## src/rtl/freq_meter.sv

```systemverilog
// freq_meter: counts rising edges of async sig_in over a GATE_CYCLES window (optional BCD: FREQ_METER_BCD_EN).
// Latency: freq_vld 2 cycles after the last gate cycle, plus CNT_W cycles when BCD conversion is built in.
// Backpressure: none; start is dropped while busy, results are strobed once and held until the next strobe.
module freq_meter #(
    parameter int GATE_CYCLES = 12000000,
    parameter int CNT_W       = 24,
    parameter int SYNC_STAGES = 2,
    parameter int CONTINUOUS  = 0
) (
    input  logic             sys_clk,
    input  logic             sys_rst_n,
    input  logic             start,
    input  logic             sig_in,
    output logic             busy,
    output logic [CNT_W-1:0] freq_cnt,
    output logic             freq_ovf,
    output logic             freq_vld,
    output logic [31:0]      freq_bcd
);

    localparam int GC_W = (GATE_CYCLES > 1) ? $clog2(GATE_CYCLES) : 1;

    typedef enum logic [1:0] {
        IDLE = 2'd0,
        GATE = 2'd1,
        DONE = 2'd2
`ifdef FREQ_METER_BCD_EN
        ,
        CONV = 2'd3
`endif
    } state_t;

    state_t                 state_q, state_d;
    logic [SYNC_STAGES-1:0] sync_q, sync_d;
    logic                   dly_q, dly_d;
    logic [GC_W-1:0]        gate_cnt_q, gate_cnt_d;
    logic [CNT_W-1:0]       edge_cnt_q, edge_cnt_d;
    logic                   ovf_q, ovf_d;
    logic [CNT_W-1:0]       freq_cnt_q, freq_cnt_d;
    logic                   freq_ovf_q, freq_ovf_d;
    logic                   freq_vld_q, freq_vld_d;
    logic                   sig_rise;

    assign sig_rise = sync_q[SYNC_STAGES-1] & ~dly_q;

`ifdef FREQ_METER_BCD_EN
    localparam int CV_W = (CNT_W > 1) ? $clog2(CNT_W) : 1;

    logic [CNT_W-1:0] bin_q, bin_d;
    logic [31:0]      bcd_q, bcd_d, bcd_adj;
    logic [31:0]      freq_bcd_q, freq_bcd_d;
    logic [CV_W-1:0]  conv_cnt_q, conv_cnt_d;

    // Double-dabble correction: any digit of 5+ would exceed 9 after doubling.
    function automatic logic [31:0] dabble_adj(input logic [31:0] b);
        logic [31:0] r;
        r = '0;
        for (int i = 0; i < 8; i++) begin
            r[4*i +: 4] = (b[4*i +: 4] >= 4'd5) ? b[4*i +: 4] + 4'd3 : b[4*i +: 4];
        end
        return r;
    endfunction

    assign bcd_adj  = dabble_adj(bcd_q);
    assign freq_bcd = freq_bcd_q;
`else
    assign freq_bcd = 32'd0;
`endif

    always_comb begin
        sync_d     = {sync_q[SYNC_STAGES-2:0], sig_in};
        dly_d      = sync_q[SYNC_STAGES-1];
        state_d    = state_q;
        gate_cnt_d = gate_cnt_q;
        edge_cnt_d = edge_cnt_q;
        ovf_d      = ovf_q;
        freq_cnt_d = freq_cnt_q;
        freq_ovf_d = freq_ovf_q;
        freq_vld_d = 1'b0;
`ifdef FREQ_METER_BCD_EN
        bin_d      = bin_q;
        bcd_d      = bcd_q;
        conv_cnt_d = conv_cnt_q;
        freq_bcd_d = freq_bcd_q;
`endif
        case (state_q)
            IDLE: begin
                if (start || (CONTINUOUS != 0)) begin
                    state_d    = GATE;
                    gate_cnt_d = '0;
                    edge_cnt_d = '0;
                    ovf_d      = 1'b0;
                end
            end
            GATE: begin
                gate_cnt_d = gate_cnt_q + GC_W'(1);
                if (sig_rise) begin
                    if (&edge_cnt_q) begin
                        ovf_d = 1'b1;
                    end else begin
                        edge_cnt_d = edge_cnt_q + CNT_W'(1);
                    end
                end
                if (gate_cnt_q == GC_W'(GATE_CYCLES - 1)) begin
                    state_d = DONE;
                end
            end
            DONE: begin
`ifdef FREQ_METER_BCD_EN
                bin_d      = edge_cnt_q;
                bcd_d      = '0;
                conv_cnt_d = '0;
                state_d    = CONV;
`else
                freq_cnt_d = edge_cnt_q;
                freq_ovf_d = ovf_q;
                freq_vld_d = 1'b1;
                state_d    = IDLE;
`endif
            end
`ifdef FREQ_METER_BCD_EN
            CONV: begin
                {bcd_d, bin_d} = {bcd_adj, bin_q} << 1;
                conv_cnt_d     = conv_cnt_q + CV_W'(1);
                if (conv_cnt_q == CV_W'(CNT_W - 1)) begin
                    freq_cnt_d = edge_cnt_q;
                    freq_ovf_d = ovf_q;
                    freq_bcd_d = bcd_d;
                    freq_vld_d = 1'b1;
                    state_d    = IDLE;
                end
            end
`endif
            default: state_d = IDLE;
        endcase
    end

    always_ff @(posedge sys_clk or negedge sys_rst_n) begin
        if (!sys_rst_n) begin
            state_q    <= IDLE;
            sync_q     <= '0;
            dly_q      <= 1'b0;
            gate_cnt_q <= '0;
            edge_cnt_q <= '0;
            ovf_q      <= 1'b0;
            freq_cnt_q <= '0;
            freq_ovf_q <= 1'b0;
            freq_vld_q <= 1'b0;
`ifdef FREQ_METER_BCD_EN
            bin_q      <= '0;
            bcd_q      <= '0;
            conv_cnt_q <= '0;
            freq_bcd_q <= '0;
`endif
        end else begin
            state_q    <= state_d;
            sync_q     <= sync_d;
            dly_q      <= dly_d;
            gate_cnt_q <= gate_cnt_d;
            edge_cnt_q <= edge_cnt_d;
            ovf_q      <= ovf_d;
            freq_cnt_q <= freq_cnt_d;
            freq_ovf_q <= freq_ovf_d;
            freq_vld_q <= freq_vld_d;
`ifdef FREQ_METER_BCD_EN
            bin_q      <= bin_d;
            bcd_q      <= bcd_d;
            conv_cnt_q <= conv_cnt_d;
            freq_bcd_q <= freq_bcd_d;
`endif
        end
    end

    assign busy     = (state_q != IDLE);
    assign freq_cnt = freq_cnt_q;
    assign freq_ovf = freq_ovf_q;
    assign freq_vld = freq_vld_q;

endmodule

```

## config.mk

```make
export PLATFORM = ihp-sg13g2
export DESIGN_NAME = freq_meter
export DESIGN_NICKNAME = d
export VERILOG_FILES = /design/src/rtl/freq_meter.sv
export SDC_FILE = /design/constraint.sdc
export NUM_CORES = 1
export LEC_CHECK = 0
export BUFFER_PORTS_ARGS = -buffer_cell sg13g2_buf_2
export CORE_MARGIN = 24
export CORE_UTILIZATION = 55
export DETAILED_ROUTE_END_ITERATION = 6
export PLACE_DENSITY = 0.81
export SLEW_MARGIN = 40
export SYNTH_ARGS = -nofsm -noshare
export SYNTH_HDL_FRONTEND = slang
export SYNTH_SLANG_ARGS = --single-unit
```

## constraint.sdc

```tcl
create_clock -name sys_clk -period 1.7 [get_ports sys_clk]
set_clock_uncertainty 0.05 [all_clocks]
set_input_delay 0.085 -clock sys_clk [delete_from_list [all_inputs] [get_ports sys_clk]]
set_output_delay 0.085 -clock sys_clk [all_outputs]
set_load 0.05 [all_outputs]
```

# == Word level (Yosys, flattened, before mapping) ==
# Cells that the tools add are included.
# word_totals
reg_bits,80
latchBits,0
ram_bits,0
mem_bits_ro,0
input_bits,4
output_inout_bits,59
wordCells,42
mem_count,0
# classes
n_addsub,2
multipliers,0
n_div,0
n_lt_le_gt_ge,0
n_eq_ne,8
n_shift,0
mux,13
n_bitwise,2
n_reduce_logical,8
# ops
cell,n
one-hot mux 24 bit (2 select lines),2
2-to-1 mux 24 bit,3
adder 24 x 1 -> 24 bit (second input constant),2
== test 24 bit (second input constant),1
AND reduction 24 bit,1
!= test 2 bit (second input constant),5
AND reduction 4 bit,2
2-to-1 mux 1 bit,4
2-to-1 mux 2 bit,2
one-hot mux 2 bit (2 select lines),1
AND reduction 2 bit,2
nonzero test 2 bit,2
== test 2 x 1 -> 1 bit (second input constant),1
== test 2 bit (second input constant),1
logical NOT 2 bit,1
one-hot mux 1 bit (2 select lines),1
bitwise AND 1 bit,1
inverter 1 bit,1

# == Logic depth before layout (Yosys ltp) ==
# Gate-level depths: netlist of run 1.
# logic_depth
ltp_word,4
ltp_mapped,7
mapped_depth_nobuf,5

# == Worst setup path after synthesis of run 1 ==
# OpenSTA, ideal clock, no wires.
# synth_path
path_type,register -> register
startpoint,register gate_cnt_q[1]
endpoint,register gate_cnt_q[15]
setup_ns,0.128
arrival_ns,1.129
required_ns,1.522
path_slack_ns,0.393
stages_incl_launch_ff,6
path_buffers,0
period_less_slack_ns,1.307
cell_sequence,dfrbpq_1 nand4_1 nor4_2 nand3_1 or3_1 o21ai_1
# synth_via
elab_chain_cells,2
# synth_lines
item,line,text
from (decl),36,"logic [GC_W-1:0] gate_cnt_q, gate_cnt_d;"
from (signal assigned),159,gate_cnt_q <= gate_cnt_d;
adder 24 x 1 -> 24 bit,96,gate_cnt_d = gate_cnt_q + GC_W'(1);
one-hot mux 24 bit (2 select lines),86,case (state_q)
# Every way passes these cells.
# A chain may end at the register's enable or synchronous reset.

# == Final worst setup path of run 1 ==
# layout_path
startpoint,register edge_cnt_q[9]
endpoint,register edge_cnt_q[19]
# layout_via
elab_chain_cells,4
elab_cells_between_ends,7
classes_between,add/sub: 1; eq/ne: 1; mux: 3; reduce/logical: 2
# layout_lines
item,line,text
from (decl),37,"logic [CNT_W-1:0] edge_cnt_q, edge_cnt_d;"
from (signal assigned),160,edge_cnt_q <= edge_cnt_d;
adder 24 x 1 -> 24 bit,101,edge_cnt_d = edge_cnt_q + CNT_W'(1);
2-to-1 mux 24 bit,98,if (&edge_cnt_q) begin
2-to-1 mux 24 bit,97,if (sig_rise) begin
one-hot mux 24 bit (2 select lines),86,
# Parallel ways exist; a longest one is shown, timed or not. The select of a mux whose other input is x is not followed.

==> out/qor.csv, run 1 <==
metric,value,unit
outcome,"finished, violations left",
violations,max-fanout violations,
die_area,0.0272,mm^2
drc,0,
p_total,4.20,mW
viasPerCell,6.67,
path_depth,6,
grt_usage,7.18,%
critPathLaunch,edge_cnt_q[9],
clockBufferDepth,2,
critPathBufInv,1,
h-tree-depth,4,
cts_hold_buf,2,
timing.final.crit_share,90.8,%
dp_slack,0.189,ns
insertion_delay,0.33,ns
yosys-top-cells-area,"dfrbpq_1 52%, nand3_1 6.8%, buf_1 5.0%",
layout.nets,529,
clk_pin_slew,0.03,ns
cts_tree,built,
crit_fanout,6,
hold_slack,0.0286,ns
power.density,503,mW/mm^2
first_iter_violations,298,
antenna_left,0,
start_util,56.9,%
die_w,165,um
gp_congestion,0.531,
cp.arrival,1.71,ns
overflow,0,
final.setup.tns,0,ns
p_leak,351,nW
critical-path-top-delay-family,simple AND/OR/NAND/NOR gates,
n_tap_cell,0,
core_area,0.0132,mm^2
rows,30,
seq_area_frac_synth,52.1,%
max_freq,0.648,GHz
tightest_slew,0.399,ns
n_antenna_cell,0,
syn_area_per_cell,16.5,um^2
worstSetupPathType,reg -> reg,
fin_crit,1.54,ns
min-delay-start,start,
firstDrtPassIters,5,
finalSetupViolations,0,
layout_common_cells,"80 x dfrbpq_1, 56 x nand3_1, 41 x buf_1",
worst_path_most_repeated_cell,nand4_1,
synth-seq-cells,80,
antenna_found_initial,0,
timing.final.hold_violations,0,
crit_path_end_kind,flop,
postCtsSetupRepairBufs,0,
yosysWarnings,1,
final_common_cell,dfrbpq_1,
cts_resized,0,
layout_setup_ws,0.156,ns
cts.sinks,80,
cts-root-buf,buf_4,
r2r_start,edge_cnt_q[9],
synthToLayoutAreaGrowth,10.9,%
wirelength,13800,um
fill_cells,662,
crit_path_cell_trace,nand4_1 -> nor4_2 -> buf_1 -> nand4_1 -> or4_1 -> nand3_1,
cp-start-kind,flop,
die_h,165,um
rrSetupSlack,0.16,ns
worstReg2RegEnd,edge_cnt_q[19],
final_util,63.1,%
grt_start_max_net_pins,17,
layout-drive-gt1-share,9.94,%
num_vias,3486,
maxSlewHeadroom,84.1,%
wl_per_cell,26.4,um
portBuffers,30,
r2r_cells,6,
fanout_violations,1,
boundaryPins,63,
hold_path.class,in -> reg,
rsz0062_at_grt,no,
cp_slowest_stage_delay,0.30,ns
slew_violations,0,
cp-endpoint,edge_cnt_q[19],
drv_cap,0,
crit_required,1.86,ns
cts_buffers,17,
grt_pass1_vias,3443,
dp_hpwl,10700,um
slowest_stage,nor4_2,
synth_area,0.00753,mm^2
synth_cell_types,31,
grt_first_pass_wirelength,22300,um
vdd_drop_max,6.63,mV
postSynthCellCount,456,
netlist.area_leader.share,52.1,%
synth_top_cell_by_area,dfrbpq_1,
[routing by layer]
layer   vias up  routed length [um]  global-route usage, %
Metal4        0                 606                      0
Metal1     1767                   -                      -
Metal2     1578                7030                   18.3
Metal3      141                6170                   11.2
Metal5        -                   0                      0
[final cells by class]
class	count	area [um^2]	share of cell area, %
repair buffers	74	611	7.32
flip-flops and latches	80	3920	46.9
tie cells	32	232	2.78
inverters	19	103	1.24
multi-input cells	301	3090	37.0
clock buffers	17	392	4.69
[cells in the mapped netlist (all sizes together)]
master	instances
a221oi	4
a21o	14
nand2	38
and2	13
or2	2
xnor2	1
dfrbpq	80
buf	55
nand4	22
or4	10
nor4	15
nor2	22
nand3	56
inv	19
nor2b	2
tielo	1
and3	5
nand2b	5
a21oi	11
mux2	14
xor2	7
nor3	9
o21ai	37
and4	6
a22oi	4
nand3b	3
or3	1
[worst min-delay path by stage]
stage | endpoint | slack (ns) | depth (start not counted)
finish | state_q[0] | 0.03 | 3
global route | state_q[0] | 0.03 | 3
CTS | state_q[0] | 0.005 | 3
detailed placement | sync_q[0] | 0.13 | 1
global placement | sync_q[0] | 0.13 | 1
floorplan | sync_q[0] | 0.07 | 0
[where the power goes]
part	switching (mW)	total [mW]	internal (mW)
combinational	0.187	0.279	0.0916
clock	0.461	1.17	0.709
sequential	0.0914	2.75	2.66
total	0.740	4.20	3.46
[tightest hold or removal path: cells and delay by family]
family                 cells  cell delay (ns)
buffers and inverters      1             0.08
and+or+nand+nor            1             0.13
AOI/OAI and AO/OA          1             0.07
[flip-flops by register name, summed over array words and instances, names as in the netlist]
register and count:
edge_cnt_q 24, freq_cnt 24, freq_vld 1, state_q 2
dly_q 1, freq_ovf 1, gate_cnt_q 24, ovf_q 1
sync_q 2
[logic make-up (layout without fill, tap and decap cells)]
family	count (synthesis)	after routing	share of synthesized area, %
flops	80	80	52.1
mux	14	14	3.38
xor+xnor	8	8	1.54
buf+inv	74	110	6.75
other cells	1	32	0.0964
simple gates	209	209	26.7
compound gates	70	70	9.50
[through the flow]
stage | instances | cell area [um^2]
after floorplan | 487 | 7750
after global placement | 504 | 7930
after detailed placement | 504 | 7930
after CTS | 523 | 8350
after global routing | 523 | 8350
final | 523 | 8350
Power figures use the tool's default switching activity.
==> run 2, diff against run 1 <==
Settings changed: BUFFER_PORTS_ARGS -buffer_cell sg13g2_buf_2 to unset, CAP_MARGIN set to 10, DONT_BUFFER_PORTS set to 1, GPL_TIMING_DRIVEN set to 0, PLACE_DENSITY 0.81 to 0.75.
==> run 2 against run 1 <==
Utilization rose by 0.59 points. Highest routed layer unchanged. Sequential cell count is the same. Sequential power is essentially flat. Cell area up 0.93%. Register-to-register slack got worse by 0.04 ns. The flow still finishes with violations (max-fanout violations).
==> out/qor.csv, run 2 (same netlist as run 1, synthesis figures left out) <==
metric,value,unit,change
n_antenna_cell,0,,unchanged
layout-drive-gt1-share,5.84,%,-4.1 points
die_w,165,um,unchanged
cts_tree,built,,
synthToLayoutAreaGrowth,12.0,%,
overflow,0,,unchanged
power.density,501,mW/mm^2,-0.28%
rsz0062_at_grt,no,,
max_freq,0.632,GHz,-2.5%
rows,30,,unchanged
dp_cells,507,,+0.60%
critPathLaunch,edge_cnt_q[3],,
final_common_cell,dfrbpq_1,,
boundaryPins,63,,unchanged
r2r_cells,9,,+3
maxSlewHeadroom,84.5,%,+0.42 points
grt_first_pass_wirelength,22600,um,+1.6%
cts-root-buf,buf_4,,
h-tree-depth,4,,unchanged
portBuffers,0,,-100%
cp.arrival,1.75,ns,+0.04 ns
crit_path_end_kind,flop,,
grt_usage,7.28,%,+0.10 points
fin_crit,1.58,ns,+0.0389 ns
hold_path_end,sync_q[0],,
drv_cap,0,,unchanged
n_tap_cell,0,,unchanged
vdd_drop_max,4.89,mV,-26%
slew_violations,0,,unchanged
p_leak,353,nW,+0.43%
instances_no_fill,531,,+1.5%
drc,0,,unchanged
final_area,0.00843,mm^2,+0.93%
wl_per_cell,26.4,um,+0.13%
timing.final.hold_violations,0,,unchanged
layout_common_cells,"80 x dfrbpq_1, 70 x buf_1, 56 x nand3_1",,
layout.nets,537,,+1.5%
fanout_violations,2,,+1
dp_hpwl,10500,um,-1.7%
worstReg2RegEnd,edge_cnt_q[12],,
core_area,0.0132,mm^2,unchanged
cts_buffers,17,,unchanged
grt_pass1_vias,3447,,+0.12%
crit_fanout,8,,+2
die_area,0.0272,mm^2,unchanged
gp_congestion,0.555,,+4.4%
crit_required,1.87,ns,about the same
timing.final.crit_share,93.1,%,+2.3 points
worstSetupPathType,reg -> reg,,
first_iter_violations,241,,-19%
outcome,"finished, violations left",,
hold_path.class,in -> reg,,
p_total,4.22,mW,+0.65%
start_util,56.9,%,unchanged
clk_pin_slew,0.04,ns,about the same
firstDrtPassIters,4,,-1
tightest_slew,0.389,ns,-0.0105 ns
final_util,63.7,%,+0.59 points
fill_cells,614,,-7.3%
cp-start-kind,flop,,
antenna_left,0,,unchanged
grt_start_max_net_pins,81,,+64
place_area,0.00790,mm^2,-0.37%
die_h,165,um,unchanged
antenna_found_initial,0,,unchanged
cts.sinks,80,,unchanged
violations,max-fanout violations,,
rrSetupSlack,0.12,ns,-0.04 ns
r2r_start,edge_cnt_q[3],,
num_vias,3462,,-0.69%
insertion_delay,0.33,ns,about the same
wirelength,14000,um,+1.7%
finalSetupViolations,0,,unchanged
hold_depth,1,,-2
clockBufferDepth,2,,unchanged
hold_slack,0.0965,ns,+0.0679 ns
min-delay-start,sig_in,,
viasPerCell,6.52,,-2.2%
## run 2: changes by cell type in the layout (fill, tap and decap cells not counted)
| cell | previous run | this run |
|---|---|---|
| buf_2 | 31 | 6 |
| nand2_1 | 38 | 37 |
| buf_1 | 41 | 70 |
| buf_4 | 1 | 3 |
| nand2_2 | 0 | 1 |
| dlygate4sd3_1 | 2 | 3 |
| buf_16 | 0 | 1 |
## run 2: what timing repair did
| action | 4_1_cts | 5_1_grt |
|---|---|---|
| hold buffers | 2 | 2 |
| endpoints found under the setup margin | 17 | 17 |
| gates resized for setup | 4 | 4 |
| pin swaps | 1 | 2 |
| setup buffers | 1 | 2 |
| gates cloned | 0 | 0 |
| endpoints found under the hold margin | 85 | 80 |
## run 2: critical path: stages (launching register included)
cell and delay, ns:
dfrbpq_1 0.22, and4_1 0.19, buf_2 0.09, buf_2 0.12, nand3_1 0.16, nor3_2 0.14
buf_2 0.12, buf_1 0.17, nor4_1 0.09, a21o_1 0.11
## run 2: how the worst max path moves through the flow
| stage | endpoint | cells after the start | slack, ns |
|---|---|---|---|
| 2_1_floorplan | gate_cnt_q[15] | 5 | 0.39 |
| 3_3_place_gp | gate_cnt_q[15] | 5 | 0.16 |
| 3_5_place_dp | gate_cnt_q[17] | 11 | -0.13 |
| 4_1_cts | edge_cnt_q[2] | 9 | 0.05 |
| 5_1_grt | edge_cnt_q[11] | 10 | 0.0004 |
| 6_report | edge_cnt_q[12] | 9 | 0.12 |
## run 2: metrics by stage
stage               setup TNS, ns  setup WS [ns]
floorplan                       0          0.393
global placement                0          0.164
detailed placement          -1.13         -0.133
CTS                             0         0.0478
global route                    0       0.000373
finish                          0          0.118
## run 2: layout make-up
type	instances	area (um^2)	share of cell area, %
sequential	80	3920	46.5
multi-input combinational	301	3100	36.7
buffer	55	406	4.82
clock buffer	17	392	4.65
timing repair buffer	27	279	3.32
tie	32	232	2.76
inverter	19	103	1.23
## run 2: per-layer routing
metal | vias to the layer above | global-route usage (%) | wire length (um)
Metal5 | - | 0 | 0
Metal1 | 1788 | - | -
Metal3 | 116 | 11.4 | 6240
Metal4 | 0 | 0.0506 | 583
Metal2 | 1558 | 18.4 | 7200
## run 2: report_power, final
group	internal, mW	switching, mW
Sequential	2.66	0.0886
Clock	0.708	0.474
Combinational	0.105	0.192
Total	3.47	0.755
==> run 3, diff against run 2 <==
Clock period 1.7 ns to 1.99 ns, I/O delays scaled along.
==> run 3 against run 2 <==
The run still ends with max-fanout violations unresolved. Maximum frequency fell by 11%. Largest power group unchanged. Register-to-register slack improved by 0.09 ns. Critical path type unchanged. First-iteration DRC count increased by 4.1%. Sequential share of layout area up 0.24 points.
==> out/qor.csv, run 3 (same netlist as run 1, synthesis figures left out) <==
metric,value,unit,change
die_h,165,um,unchanged
wl_per_cell,26.5,um,+0.34%
vdd_drop_max,4.20,mV,-14%
num_vias,3438,,-0.69%
cts_tree,built,,
firstDrtPassIters,4,,unchanged
start_util,56.9,%,unchanged
fill_cells,618,,+0.65%
synthToLayoutAreaGrowth,11.4,%,
die_w,165,um,unchanged
finalSetupViolations,0,,unchanged
maxSlewHeadroom,84.8,%,+0.28 points
max_freq,0.560,GHz,-11%
insertion_delay,0.33,ns,about the same
boundaryPins,63,,unchanged
viasPerCell,6.51,,-0.13%
n_tap_cell,0,,unchanged
grt_usage,7.27,%,-0.0074 points
cts.sinks,80,,unchanged
die_area,0.0272,mm^2,unchanged
wl_metal3,6210,um,-0.56%
fanout_violations,2,,unchanged
grt_start_max_net_pins,81,,unchanged
drc,0,,unchanged
cp.arrival,1.95,ns,+0.20 ns
tightest_slew,0.382,ns,-0.00703 ns
worstSetupPathType,reg -> reg,,
p_total,3.61,mW,-15%
antenna_left,0,,unchanged
fin_crit,1.79,ns,+0.204 ns
rrSetupSlack,0.20,ns,+0.09 ns
layout-drive-gt1-share,4.92,%,-0.91 points
core_area,0.0132,mm^2,unchanged
final_common_cell,dfrbpq_1,,
grt_pass1_vias,3447,,unchanged
clockBufferDepth,2,,unchanged
timing.final.hold_violations,0,,unchanged
postCtsSetupRepairBufs,0,,-1
h-tree-depth,4,,unchanged
final.setup.tns,0,ns,unchanged
dr_wl_metal4,498,um,-15%
timing.final.crit_share,89.8,%,-3.3 points
metal2Wirelength,7290,um,+1.2%
rows,30,,unchanged
antenna_found_initial,0,,unchanged
rsz0062_at_grt,no,,
portBuffers,0,,unchanged
crit_fanout,8,,unchanged
layout.nets,534,,-0.56%
crit_path_end_kind,flop,,
cts-root-buf,buf_4,,
violations,max-fanout violations,,
first_iter_violations,251,,+4.1%
cp-start-kind,flop,,
outcome,"finished, violations left",,
crit_required,2.16,ns,+0.29 ns
slew_violations,0,,unchanged
power.density,430,mW/mm^2,-14%
critPathLaunch,edge_cnt_q[3],,
grt_first_pass_wirelength,22600,um,about the same
cts_buffers,17,,unchanged
clk_pin_slew,0.04,ns,about the same
dp_hpwl,10500,um,unchanged
n_antenna_cell,0,,unchanged
wirelength,14000,um,-0.23%
hold_path.class,in -> reg,,
p_leak,354,nW,+0.53%
drv_cap,0,,unchanged
overflow,0,,unchanged
min-delay-start,start,,
layout_common_cells,"80 x dfrbpq_1, 71 x buf_1, 56 x nand3_1",,
highest-signal-layer,Metal4,,
r2r_start,edge_cnt_q[3],,
gp_congestion,0.555,,unchanged
[run 3: cell types whose count changed in the layout (fill, tap and decap cells not counted), sizes merged]
cell  previous run  this run
buf             96        93
[run 3: worst max-delay path, stage by stage (launching register included)]
cell      delay, ns
dfrbpq_1       0.22
and4_1         0.19
buf_2          0.09
buf_1          0.16
nand3_1        0.19
nor3_2         0.24
buf_2          0.15
buf_1          0.18
nor4_1         0.10
a21o_1         0.11
[run 3: timing repair]
action	4_1_cts	5_1_grt
resized for setup	0	1
endpoints found under the hold margin	85	80
endpoints found under the setup margin	0	1
hold buffers	2	2
[run 3: report_power, final]
part           switching, mW  internal (mW)
clock network          0.406          0.605
logic                  0.163         0.0889
registers             0.0753           2.27
total                  0.645           2.96
[run 3: metrics by stage]
stage	std cells	hold slack [ns]	cell area [um^2]	setup slack (ns)	utilization, %
2_1_floorplan	487	0.0817	7750	0.683	-
3_3_place_gp	487	0.0820	7750	0.454	58.6
3_5_place_dp	507	0.0820	7900	0.157	59.7
4_1_cts	526	-0.136	8320	0.141	62.9
5_1_grt	528	0.0912	8380	0.0569	63.4
6_report	528	0.108	8380	0.204	63.4
[run 3: cell type report]
cell class	count	area, um^2	area share (%)
clock buffer	17	392	4.67
buffer	55	405	4.83
multi-input combinational	301	3090	36.9
timing repair buffer	24	241	2.88
tie	32	232	2.77
sequential	80	3920	46.7
inverter	19	103	1.23
[run 3: metal layers]
metal	vias up	track usage, %
Metal5	-	0
Metal4	0	0.0506
Metal1	1781	-
Metal3	116	11.5
Metal2	1541	18.4
[run 3: worst paths after layout]
kind	depth (start not counted)	endpoint
worst min register to register	0	sync_q[1]
worst max-delay path	9	edge_cnt_q[12]
min in group asynchronous	2	sync_q[0]
worst max register to register	9	edge_cnt_q[12]
max in group asynchronous	2	freq_cnt[22]
worst min-delay path	3	gate_cnt_q[0]
